$ cat src/rtl/arq_pkg.sv
// Shared ARQ types: sequence numbers, ACK payload, and modular sequence comparison.
package arq_pkg;

    localparam int ARQ_SEQ_W  = 4;
    localparam int ARQ_WINDOW = 1 << (ARQ_SEQ_W - 1);

    typedef logic [ARQ_SEQ_W-1:0] seq_t;

    typedef struct packed {
        seq_t seq;
    } ack_pkt_t;

    // True when cand lies 1..WINDOW ahead of ref_seq, modulo 2^SEQ_W.
    function automatic logic seq_newer(seq_t cand, seq_t ref_seq);
        seq_t d;
        d = seq_t'(cand - ref_seq);
        return (d != '0) && (int'(d) <= ARQ_WINDOW);
    endfunction

endpackage

$ cat src/rtl/arq_ack_gap_timer.sv
// Loadable down-counter that saturates at zero; zero flag marks expiry.
module arq_ack_gap_timer #(
    parameter int W = 3
) (
    input  logic         clk,
    input  logic         rst_n,
    input  logic         load,
    input  logic [W-1:0] load_val,
    input  logic         dec,
    output logic         zero
);

    logic [W-1:0] count;

    always_ff @(posedge clk or negedge rst_n) begin
        if (!rst_n) begin
            count <= '0;
        end else if (load) begin
            count <= load_val;
        end else if (dec && (count != '0)) begin
            count <= count - 1'b1;
        end
    end

    assign zero = (count == '0);

endmodule

$ cat src/rtl/arq_ack_tx.sv
// Receiver-side ACK transmitter: coalesces cumulative-ACK requests, sends the newest,
// re-sends it a bounded number of times with idle gaps, then goes silent.
module arq_ack_tx
    import arq_pkg::*;
#(
    parameter int SEQ_W   = 4,
    parameter int REPEATS = 2,
    parameter int GAP     = 8
) (
    input  logic             clk,
    input  logic             rst_n,
    input  logic [SEQ_W-1:0] req_seq,
    input  logic             req_trigger,
    output logic             req_did_trigger,
    output logic             ack_valid,
    input  logic             ack_ready,
    output logic [SEQ_W-1:0] ack_seq,
    output logic             busy
);

    localparam int RW = (REPEATS > 0) ? $clog2(REPEATS + 1) : 1;
    localparam int GW = (GAP > 1) ? $clog2(GAP) : 1;

    if (GAP < 1) begin : g_bad_gap
        $error("arq_ack_tx: GAP must be >= 1");
    end
    if (SEQ_W != ARQ_SEQ_W) begin : g_bad_seq_w
        $error("arq_ack_tx: SEQ_W must match the ARQ package sequence width");
    end

    typedef enum logic [1:0] {
        ST_IDLE,
        ST_SEND,
        ST_GAP
    } state_t;

    state_t        state;
    seq_t          cur_seq;
    seq_t          new_seq;
    logic          have_new;
    logic [RW-1:0] rep_cnt;
    ack_pkt_t      ack_q;

    logic req_newer;
    logic handshake;
    logic gap_load;
    logic gap_dec;
    logic gap_zero;

    // Comparison is against the ACK currently owned, not a pending coalesced one.
    assign req_newer       = req_trigger && seq_newer(req_seq, cur_seq);
    assign handshake       = ack_valid && ack_ready;
    assign req_did_trigger = req_trigger;
    assign busy            = (state != ST_IDLE);
    assign ack_seq         = ack_q.seq;

    assign gap_load = (state == ST_SEND) && handshake && !req_newer && !have_new
                      && (rep_cnt != '0);
    assign gap_dec  = (state == ST_GAP) && !req_newer;

    arq_ack_gap_timer #(.W(GW)) u_gap_timer (
        .clk      (clk),
        .rst_n    (rst_n),
        .load     (gap_load),
        .load_val (GW'(GAP - 1)),
        .dec      (gap_dec),
        .zero     (gap_zero)
    );

    always_ff @(posedge clk or negedge rst_n) begin
        if (!rst_n) begin
            state     <= ST_IDLE;
            cur_seq   <= '0;
            new_seq   <= '0;
            have_new  <= 1'b0;
            rep_cnt   <= '0;
            ack_q     <= '0;
            ack_valid <= 1'b0;
        end else begin
            case (state)
                ST_IDLE: begin
                    // Any request starts a fresh ACK, even one equal to cur_seq.
                    if (req_trigger) begin
                        cur_seq   <= req_seq;
                        ack_q.seq <= req_seq;
                        rep_cnt   <= RW'(REPEATS);
                        ack_valid <= 1'b1;
                        state     <= ST_SEND;
                    end
                end
                ST_SEND: begin
                    if (handshake) begin
                        if (req_newer) begin
                            cur_seq   <= req_seq;
                            ack_q.seq <= req_seq;
                            rep_cnt   <= RW'(REPEATS);
                            have_new  <= 1'b0;
                        end else if (have_new) begin
                            cur_seq   <= new_seq;
                            ack_q.seq <= new_seq;
                            rep_cnt   <= RW'(REPEATS);
                            have_new  <= 1'b0;
                        end else if (rep_cnt == '0) begin
                            ack_valid <= 1'b0;
                            state     <= ST_IDLE;
                        end else begin
                            rep_cnt   <= rep_cnt - 1'b1;
                            ack_valid <= 1'b0;
                            state     <= ST_GAP;
                        end
                    end else if (req_newer) begin
                        new_seq  <= req_seq;
                        have_new <= 1'b1;
                    end
                end
                ST_GAP: begin
                    if (req_newer) begin
                        cur_seq   <= req_seq;
                        ack_q.seq <= req_seq;
                        rep_cnt   <= RW'(REPEATS);
                        ack_valid <= 1'b1;
                        state     <= ST_SEND;
                    end else if (gap_zero) begin
                        ack_valid <= 1'b1;
                        state     <= ST_SEND;
                    end
                end
                default: begin
                    ack_valid <= 1'b0;
                    state     <= ST_IDLE;
                end
            endcase
        end
    end

endmodule

$ cat config.mk
export PLATFORM = asap7
export DESIGN_NAME = arq_ack_tx
export DESIGN_NICKNAME = d
export VERILOG_FILES = /design/src/rtl/arq_pkg.sv /design/src/rtl/arq_ack_gap_timer.sv /design/src/rtl/arq_ack_tx.sv
export SDC_FILE = /design/constraint.sdc
export NUM_CORES = 1
export LEC_CHECK = 0
export BUFFER_PORTS_ARGS = -buffer_cell BUFx2_ASAP7_75t_R
export CELL_PAD_IN_SITES_DETAIL_PLACEMENT = 1
export CELL_PAD_IN_SITES_GLOBAL_PLACEMENT = 1
export CORE_MARGIN = 1.2
export CORE_UTILIZATION = 45
export CORNER = BC
export CTS_BUF_LIST = BUFx16f_ASAP7_75t_R
export CTS_CLUSTER_SIZE = 30
export DETAILED_ROUTE_END_ITERATION = 6
export PLACE_DENSITY = 0.77
export SYNTH_ARGS = -nofsm -noshare
export SYNTH_HDL_FRONTEND = slang
export SYNTH_SLANG_ARGS = --single-unit
$ cat constraint.sdc
# times in ps, capacitances in fF
create_clock -name clk -period 330 [get_ports clk]
set_input_delay 99 -clock clk [delete_from_list [all_inputs] [get_ports clk]]
set_output_delay 99 -clock clk [all_outputs]
set_load 3 [all_outputs]
==> qor.csv, run 1 <==
stage,metric,value,unit
sta,max_freq,3630,MHz
setup_path,cp.required,344,ps
sta,finalSetupViolations,0,
sta,fin_crit_sh,83.5,%
sta,slew_violations,0,
drt,drcViolationCount,0,
job,cap_violations,0,
power_and_ir_drop,p_leak,8.58,nW
drt,wire_per_inst,1.62,um
drt,m4_wirelength,18,um
place,dp_hpwl,209,um
setup_path,reg2reg_from,cur_seq[2]$_DFFE_PN0P_,
synthesis,syn_area,14.4,um2
drt,m3_length,138,um
finish,final_area,17.6,um2
floorplan,initial_core_util,48.0,%
clock_network,cts_max_path_buffers,2,
setup_path,slowest_delay,51,ps
setup_path,cp_slowest_cell,OR4x1,
clock_network,h-tree-depth,1,
setup_path,cp-endpoint,new_seq[2]$_DFFE_PN0P_,
floorplan,core_area,30.0,um2
place,placed_area,16.6,um2
clock_network,cts_resized,0,
grt,grt_usage,5.61,%
run_status,status,completed,
grt,grt_pass1_vias,1021,
floorplan,die-width,8.06,um
power_and_ir_drop,peakVddDrop,12200,uV
sta,finalSetupTns,0,ps
synthesis,syn-instance-count,104,
sta,grt_setup_unrepaired,no,
setup_path,r2r_setup_slack,91,ps
place,io_buffers,14,
synthesis,syn_area_per_cell,0.139,um2
finish,drive_gt1_share,35.4,%
floorplan,die_height,8.06,um
synthesis,netlist_top_cells_count,"DFFASRHQNx1, INVx1, AO21x1",
synthesis,ys.flop_type,DFFASRHQNx1,
drt,first_pass_iters,2,
setup_path,critical_path_peak_fanout,12,
floorplan,row_count,20,
power_and_ir_drop,power.share.sequential,28.1,%
drt,ant_nets,0,
synthesis,synth_top_cell_by_area,DFFASRHQNx1,
synthesis,yosysSeqAreaShare,42.1,%
clock_network,numCtsBuffers,3,
sta,tightest_slew,64.8,ps
place,place_congestion,0.461,
synthesis,synth.top_cell.area_share,42.1,%
drt,avgViaCountPerCell,5.85,
sta,relSlewSlack,79.7,%
clock_network,insertion_delay,28,ps
min_path,hp-class,reg -> reg,
setup_path,arrival,289,ps
power_and_ir_drop,internal_power,335,uW
grt,grt_max_degree,17,
setup_path,criticalPathCategory,in -> reg,
clock_network,cts_root_buffer,BUFx16f,
clock_network,cts_sinks,16,
power_and_ir_drop,swShare,37.6,%
drt,m2Wirelength,108,um
power_and_ir_drop,power_density,30500,nW/um2
setup_path,startpoint,req_seq[2],
setup_path,rr_endpoint,new_seq[2]$_DFFE_PN0P_,
setup_path,worst_setup_path_end_kind,flop,
clock_network,clkTransAtPathRegs,7,ps
synthesis,yosysMostFrequentCell,DFFASRHQNx1,
power_and_ir_drop,p_total,537,uW
sta,finalClockSkew,1.36,ps
sta,layout_setup_ws,54.5,ps
power_and_ir_drop,power_switching,202,uW
floorplan,die-area,64.9,um2
setup_path,reg2regPathDepth,6,
floorplan,ios,15,
finish,n_fill_cell,231,
power_and_ir_drop,p_clk_share,21.6,%
finish,antennaDiodeCount,0,
synthesis,ys_types,28,
synthesis,synthArstFlopShare,100,%
grt,grt_pass1_wl,478,um
finish,layout.nets,139,
min_path,min_from,rep_cnt[1]$_DFFE_PN0P_,
drt,drt_iter0_markers,22,
clock_network,cts_setup_buffers,0,
finish,area_growth_syn_to_layout,22.3,%
synthesis,synth_seq_cells,16,
sta,fin_crit,276,ps
synthesis,ys_warn_count,1,
place,post-place-ws,27.4,ps
setup_path,cp-start-kind,input port,
sta,finalHoldViolCount,0,
clock_network,cts_tree,done,
synthesis,synth_area_leaders,"DFFASRHQNx1, AO21x1, OA211x2",
clock_network,cts_hold_buffers,0,
drt,totalWireLength,276,um
setup_path,path_cells,"BUFx2, AO222x2, OA211x2, XNOR2x1, OR4x1, NAND2x1, OA21x2",
drt,via_count,994,
power_and_ir_drop,combinationalPowerShare,50.2,%
grt,overflow,0,
-- cell type report --
cell class / instances / area, um2 / share of cell area [%]
sequential: 16 / 6.07 / 34.4
tap: 40 / 1.17 / 6.62
timing repair buffer: 14 / 1.02 / 5.79
inverter: 15 / 0.656 / 3.73
clock inverter: 1 / 0.0583 / 0.331
multi-input combinational: 65 / 6.98 / 39.7
clock buffer: 3 / 0.962 / 5.46
tie: 16 / 0.700 / 3.97
-- power groups by stage --
stage / clock network, mW / registers (mW) / logic [mW]
after floorplan: 0 / 0.142 / 0.261
after global placement: 0 / 0.151 / 0.267
after detailed placement: 0 / 0.152 / 0.269
after CTS: 0.117 / 0.151 / 0.272
after global routing: 0.120 / 0.154 / 0.286
final: 0.116 / 0.151 / 0.270
-- cells by family (layout without fill, tap and decap cells) --
family                 count (synthesis)  in the layout  share of synthesized area, %
XOR/XNOR                               2              2                          2.33
flip-flops                            16             16                          42.1
other                                  1             16                         0.304
AO/OA/AOI/OAI                         39             39                          30.8
AND/OR/NAND/NOR                       24             24                          15.4
buffers and inverters                 22             33                          9.11
-- layout by cell type, fill, tap and decap left out --
cell         count
DFFASRHQNx1     16
TIEHIx1         16
INVx1           15
BUFx2           14
AO21x1          12
OA211x2          9
OA21x2           9
NAND2x1          7
NOR2x1           4
AND2x2           3
OR3x1            3
BUFx16f          3
AND3x1           2
AOI21x1          2
AO222x2          1
AO211x2          1
XNOR2x2          1
XNOR2x1          1
OA31x2           1
OAI21x1          1
AO33x2           1
OR3x2            1
OR4x1            1
OR2x2            1
AOI22x1          1
OAI22x1          1
NAND3x1          1
AND4x1           1
INVx2            1
-- per-layer routing --
metal | share of wire (%) | global-route usage (%)
M2 | 39 | 12.3
M3 | 50 | 11.3
M4 | 6.5 | 1.92
M5 | 3.6 | 1.78
M6 | 0 | 0
M7 | 0 | 0
-- registers in the layout (all words and copies together) (netlist names) --
signal,count
cur_seq,4
have_new,1
new_seq,4
rep_cnt,2
state,2
u_gap_timer.count,3
-- metrics by stage --
stage / utilization [%] / hold slack (ps) / std cells
4_1_cts: 58.6 / 39.6 / 170
5_1_grt: 58.6 / 41.0 / 170
3_3_place_gp: 55.2 / 38.7 / 166
2_1_floorplan: - / 37.5 / 119
6_report: 58.6 / 39.3 / 170
3_5_place_dp: 55.2 / 39.2 / 166
-- worst min-delay path by stage --
stage / endpoint / depth (start not counted)
floorplan: rep_cnt[1]$_DFFE_PN0P_ / 1
global route: rep_cnt[1]$_DFFE_PN0P_ / 1
detailed placement: rep_cnt[1]$_DFFE_PN0P_ / 1
global placement: rep_cnt[1]$_DFFE_PN0P_ / 1
finish: rep_cnt[1]$_DFFE_PN0P_ / 1
CTS: rep_cnt[1]$_DFFE_PN0P_ / 1
-- critical path: cells and delay by family --
kind	cells	cell delay, ps
xor gates and xnor gates	1	32
AOI/OAI and AO/OA	3	76
buffers and inverters	1	15
and+or+nand+nor	2	65
Power figures use the tool's default switching activity.
==> run 2: changes to the inputs <==
Settings changed: CORE_UTILIZATION 45 to 41, PLACE_DENSITY 0.77 to 0.74.
Clock period 330 ps to 240 ps, I/O delays scaled along.
==> run 2 against run 1 <==
Worst hold slack hardly changed. Combinational power increased by 65%. Register-to-register slack lost 78 ps. Final area rose by 6.9%. Die area up 6.8%. Critical path depth unchanged. Non-clock buffer count grew 11. Largest cell class unchanged. Setup slack lost 49 ps. Wire length grew 8.7%. Total power is 51% higher.
==> qor.csv, run 2 (synthesized netlist as in run 1, its figures left out) <==
stage,metric,value,unit,change
run_status,status,completed,,
grt,grt_pass1_wl,494,um,+3.3%
setup_path,cp_slowest_cell,OR4x2,,
drt,m4_wirelength,19,um,+5.6%
setup_path,crit_cells,7,,unchanged
min_path,hp-class,reg -> reg,,
drt,totalWireLength,300,um,+8.7%
finish,layout_common_cells,"DFFASRHQNx1, TIEHIx1, INVx1",,
finish,regArea,6.07,um2,unchanged
sta,grt_setup_unrepaired,no,,
power_and_ir_drop,internal_power,515,uW,+54%
drt,drcViolationCount,0,,unchanged
power_and_ir_drop,p_clk_share,19.6,%,-2.0 points
setup_path,critical_path_peak_fanout,8,,-4
drt,via_count,1076,,+8.2%
sta,finalClockSkew,1.04,ps,-0.320 ps
power_and_ir_drop,combinationalPowerShare,54.8,%,+4.6 points
setup_path,cp_top_family,compound AO/OA/AOI/OAI gates,,
sta,fin_crit_sh,97.9,%,
sta,relSlewSlack,79.7,%,about the same
grt,overflow,0,,unchanged
clock_network,numCtsBuffers,3,,unchanged
min_path,hold_end,rep_cnt[1]$_DFFE_PN0P_,,
sta,finalHoldViolCount,0,,unchanged
min_path,min_from,rep_cnt[1]$_DFFE_PN0P_,,
sta,finalSetupTns,0,ps,unchanged
floorplan,core_area,33.1,um2,+10%
setup_path,rr_endpoint,new_seq[3]$_DFFE_PN0P_,,
drt,m2Wirelength,113,um,+4.6%
place,post-place-ws,-30.8,ps,-58.3 ps
floorplan,row_count,21,,+5.0%
setup_path,criticalPathCategory,in -> reg,,
setup_path,worst_setup_path_end_kind,flop,,
drt,first_pass_iters,2,,unchanged
clock_network,insertion_delay,28,ps,about the same
floorplan,die-area,69.3,um2,+6.8%
place,placedCellCount,178,,+7.2%
finish,reg_top3,"cur_seq x4, new_seq x4, u_gap_timer.count x3",,
finish,final_area,18.8,um2,+6.9%
setup_path,r2r_setup_slack,13,ps,-78 ps
clock_network,h-tree-depth,1,,unchanged
setup_path,cp-start-kind,input port,,
floorplan,initial_core_util,43.6,%,-4.4 points
sta,finalSetupViolations,0,,unchanged
clock_network,cts_tree,done,,
clock_network,cts_hold_buffers,0,,unchanged
setup_path,cp.required,253,ps,-90 ps
power_and_ir_drop,peakVddDrop,20400,uV,+68%
power_and_ir_drop,swShare,36.6,%,-1.1 points
setup_path,arrival,248,ps,-41 ps
finish,stdcell_count,184,,+8.2%
grt,grt_pass1_vias,1071,,+4.9%
clock_network,cts_max_path_buffers,2,,unchanged
sta,fin_crit,235,ps,
clock_network,cts_root_buffer,BUFx16f,,
setup_path,reg2regPathDepth,6,,unchanged
floorplan,die_height,8.33,um,+3.4%
setup_path,startpoint,req_seq[2],,
setup_path,critPathBufInv,1,,unchanged
sta,tightest_slew,64.8,ps,-0.0279 ps
finish,multi_input_area,7.17,um2,+2.7%
place,io_buffers,14,,unchanged
grt,grt_max_degree,17,,unchanged
finish,layout.nets,151,,+8.6%
place,place_congestion,0.453,,-1.6%
place,placed_area,17.5,um2,+5.6%
finish,drive_gt1_share,40.8,%,+5.5 points
power_and_ir_drop,power_switching,297,uW,+47%
floorplan,ios,15,,unchanged
power_and_ir_drop,power_density,43100,nW/um2,+41%
drt,m3_length,157,um,+14%
min_path,worstHoldPathCells,1,,unchanged
drt,avgViaCountPerCell,5.85,,about the same
setup_path,reg2reg_from,cur_seq[2]$_DFFE_PN0P_,,
grt,grt_usage,5.69,%,+0.079 points
finish,area_growth_syn_to_layout,30.7,%,
clock_network,clkTransAtPathRegs,7,ps,about the same
floorplan,die-width,8.33,um,+3.4%
drt,drt_iter0_markers,49,,+120%
setup_path,slowest_delay,45,ps,-5 ps
place,dp_hpwl,228,um,+9.1%
drt,ant_nets,0,,unchanged
setup_path,path_cells,"BUFx2, AO222x2, OA211x2, XNOR2x1, OR4x2, NAND2x1, OA21x2",,
power_and_ir_drop,power.share.sequential,25.6,%,-2.5 points
clock_network,cts_sinks,16,,unchanged
finish,antennaDiodeCount,0,,unchanged
sta,max_freq,4260,MHz,
finish,n_fill_cell,247,,+6.9%
sta,layout_setup_ws,5.06,ps,-49.4 ps
sta,slew_violations,0,,unchanged
power_and_ir_drop,p_leak,9.57,nW,+12%
job,cap_violations,0,,unchanged
drt,wire_per_inst,1.63,um,+0.43%
run 2: cell count changes in the layout (fill, tap and decap cells not counted):
cell and delta:
BUFx3 +11, OR4x1 -1, OR4x2 +1, XNOR2x1 +1
run 2: metal layers:
layer	GRT usage, %	vias to the layer above	part of all wire [%]
M7	0	-	0
M5	2.13	0	3.0
M1	-	414	-
M3	11.7	40	52
M4	1.87	12	6.3
M6	0	0	0
M2	12.1	610	38
run 2: metrics by stage:
| step | hold slack, ps | power (mW) | utilization, % |
|---|---|---|---|
| after detailed placement | 39.1 | 0.630 | 53.0 |
| after CTS | 39.4 | 0.792 | 56.1 |
| after global routing | 41.1 | 0.844 | 56.9 |
| final | 39.3 | 0.811 | 56.9 |
| after global placement | 38.2 | 0.623 | 53.0 |
| after floorplan | 37.5 | 0.553 | - |
run 2: worst max-delay path by stage:
stage	to	slack [ps]
after floorplan	new_seq[0]$_DFFE_PN0P_	-6
after global placement	new_seq[0]$_DFFE_PN0P_	-27
after detailed placement	new_seq[3]$_DFFE_PN0P_	-31
after CTS	new_seq[1]$_DFFE_PN0P_	2
after global routing	new_seq[1]$_DFFE_PN0P_	0.03
final	new_seq[3]$_DFFE_PN0P_	5
run 2: area by class of cell:
type                    count  share of cell area (%)
clock buffers               3                    5.11
clock inverters             1                   0.310
inverters                  15                    3.49
multi-input cells          66                    38.1
flip-flops and latches     16                    32.2
well taps                  42                    6.51
tie cells                  16                    3.72
repair buffers             25                    10.5
run 2: power by group through the flow:
stage	Sequential (mW)	Clock (mW)	Combinational, mW
finish	0.207	0.159	0.445
global route	0.211	0.163	0.471
CTS	0.208	0.160	0.424
detailed placement	0.209	0	0.421
global placement	0.208	0	0.415
floorplan	0.195	0	0.359
run 2: repair_timing:
item	in CTS	in global routing
endpoints found under the setup margin	4	5
resized for setup	1	0
pin swaps	0	2
setup buffers	0	1
gates cloned	0	1
==> run 3: changes to the inputs <==
Settings changed: CTS_BUF_LIST BUFx16f_ASAP7_75t_R to not set.
==> run 3 against run 2 <==
Final cell count is 1.1% lower. Clock skew is 1.6 ps higher. Flip-flop and latch count stayed put. Combinational power is 5.6% lower. Critical path type unchanged. Largest power group unchanged. Highest routed layer unchanged.
==> qor.csv, run 3 (synthesized netlist as in run 1, its figures left out) <==
stage,metric,value,unit,change
min_path,hp-class,reg -> reg,,
clock_network,cts_root_buffer,BUFx2,,
floorplan,die_height,8.33,um,unchanged
setup_path,startpoint,req_seq[2],,
drt,via_count,1039,,-3.4%
setup_path,worst_setup_path_end_kind,flop,,
drt,first_pass_iters,2,,unchanged
setup_path,cp-endpoint,new_seq[3]$_DFFE_PN0P_,,
finish,area_growth_syn_to_layout,24.5,%,
setup_path,reg2regPathDepth,6,,unchanged
setup_path,critical_path_peak_fanout,9,,+1
grt,grt_max_degree,17,,unchanged
floorplan,die-width,8.33,um,unchanged
grt,grt_usage,5.58,%,-0.11 points
sta,grt_setup_unrepaired,no,,
finish,final_common_cell,BUFx2,,
clock_network,h-tree-depth,1,,unchanged
grt,overflow,0,,unchanged
drt,totalWireLength,288,um,-4.0%
drt,wire_per_inst,1.58,um,-2.9%
floorplan,initial_core_util,43.6,%,unchanged
drt,avgViaCountPerCell,5.71,,-2.4%
sta,finalClockSkew,2.62,ps,+1.58 ps
finish,n_fill_cell,243,,-1.6%
finish,layout.nets,149,,-1.3%
sta,fin_crit,232,ps,-2.95 ps
place,io_buffers,14,,unchanged
sta,relSlewSlack,80.5,%,+0.75 points
setup_path,criticalPathCategory,in -> reg,,
drt,ant_nets,0,,unchanged
drt,drt_iter0_markers,21,,-57%
sta,timing.hold.ws,39.2,ps,-0.161 ps
finish,antennaDiodeCount,0,,unchanged
floorplan,row_count,21,,unchanged
clock_network,cts_sinks,16,,unchanged
sta,finalHoldViolCount,0,,unchanged
clock_network,cts_max_path_buffers,2,,unchanged
clock_network,clkTransAtPathRegs,20,ps,+13 ps
grt,grt_pass1_vias,1041,,-2.8%
job,cap_violations,0,,unchanged
grt,grt_pass1_wl,486,um,-1.6%
setup_path,cp_top_family,compound AO/OA/AOI/OAI gates,,
power_and_ir_drop,power_density,38700,nW/um2,-10%
sta,tightest_slew,62.4,ps,-2.40 ps
power_and_ir_drop,peakVddDrop,17100,uV,-16%
setup_path,slowest_delay,48,ps,+2 ps
clock_network,cts_tree,done,,
finish,reg_top3,"cur_seq x4, new_seq x4, u_gap_timer.count x3",,
finish,drive_gt1_share,40.7,%,-0.13 points
setup_path,cp_slowest_cell,OR4x2,,
clock_network,insertion_delay,33,ps,+5 ps
floorplan,die-area,69.3,um2,unchanged
place,place_congestion,0.453,,unchanged
place,dp_hpwl,228,um,unchanged
setup_path,arrival,252,ps,+3 ps
setup_path,r2r_setup_slack,8,ps,-5 ps
clock_network,numCtsBuffers,3,,unchanged
sta,slew_violations,0,,unchanged
sta,finalSetupViolations,0,,unchanged
floorplan,ios,15,,unchanged
setup_path,path_cells,"BUFx2, AO222x2, OA211x2, XNOR2x1, OR4x2, NAND2x1, OA21x2",,
setup_path,cp.required,260,ps,+6 ps
setup_path,cp-start-kind,input port,,
setup_path,reg2reg_from,cur_seq[2]$_DFFE_PN0P_,,
run_status,status,completed,,
sta,fin_crit_sh,96.7,%,-1.2 points
drt,drcViolationCount,0,,unchanged
setup_path,crit_cells,7,,unchanged
power_and_ir_drop,p_leak,8.63,nW,-9.8%
sta,finalSetupTns,0,ps,unchanged
floorplan,core_area,33.1,um2,unchanged
setup_path,critPathBufInv,1,,unchanged
finish,layout_common_cells,"BUFx2, DFFASRHQNx1, TIEHIx1",,
setup_path,rr_endpoint,new_seq[3]$_DFFE_PN0P_,,
power_and_ir_drop,p_total,694,uW,-14%
sta,max_freq,4310,MHz,+1.3%
==> run 3: cell types whose count changed in the layout (fill, tap and decap cells not counted) <==
cell / before / now
BUFx16f: 3 / 0
BUFx2: 14 / 17
INVx2: 1 / 0
XNOR2x1: 2 / 1
BUFx8: 0 / 1
BUFx3: 11 / 10
==> run 3: report_power, final <==
group,switching (mW),internal [mW]
clock,0.0323,0.0356
combinational,0.199,0.221
sequential,0.0438,0.162
total,0.276,0.418
==> run 3: repair_timing <==
action | 4_1_cts | 5_1_grt
gates resized for setup | 0 | 1
setup buffers | 0 | 0
hold buffers | 0 | 0
endpoints found under the setup margin | 0 | 4
==> run 3: layer usage <==
metal	part of all wire [%]	track usage [%]	vias to the layer above	wire (um)
M1	-	-	412	-
M2	38	12.3	578	109
M3	51	11.1	39	148
M4	7.3	1.87	10	21
M5	3.1	1.94	0	9
M6	0	0	0	0
M7	0	0	-	0
==> run 3: stage by stage <==
stage	utilization [%]	instance area, um2	setup WS, ps	std cells
floorplan	-	15.1	-5.66	119
global placement	53.0	17.5	-27.5	178
detailed placement	53.0	17.5	-30.8	178
CTS	54.2	17.9	2.28	182
global route	54.2	17.9	0.652	182
finish	54.2	17.9	8.01	182
==> run 3: worst reg2reg max path: cells and delay by family (launching register included) <==
| kind | cells | stage delay, ps |
|---|---|---|
| and+or+nand+nor | 2 | 62 |
| xor gates and xnor gates | 1 | 28 |
| DFF | 1 | 53 |
| AOI/OAI and AO/OA | 3 | 78 |
==> run 3: cell type report <==
cell class	count	area [um2]	share of cell area (%)
Clock buffer	4	0.394	2.20
Inverter	15	0.656	3.66
Multi-Input combinational cell	65	7.00	39.0
Sequential cell	16	6.07	33.8
Tie cell	16	0.700	3.90
Tap cell	42	1.22	6.83
Timing Repair Buffer	24	1.90	10.6
==> run 3: worst min path at each step <==
| stage | startpoint | endpoint | cells after the start |
|---|---|---|---|
| 5_1_grt | rep_cnt[1]$_DFFE_PN0P_ | rep_cnt[1]$_DFFE_PN0P_ | 1 |
| 2_1_floorplan | rep_cnt[1]$_DFFE_PN0P_ | rep_cnt[1]$_DFFE_PN0P_ | 1 |
| 3_3_place_gp | rep_cnt[1]$_DFFE_PN0P_ | rep_cnt[1]$_DFFE_PN0P_ | 1 |
| 6_report | rep_cnt[1]$_DFFE_PN0P_ | rep_cnt[1]$_DFFE_PN0P_ | 1 |
| 3_5_place_dp | rep_cnt[1]$_DFFE_PN0P_ | rep_cnt[1]$_DFFE_PN0P_ | 1 |
| 4_1_cts | rep_cnt[1]$_DFFE_PN0P_ | rep_cnt[1]$_DFFE_PN0P_ | 1 |
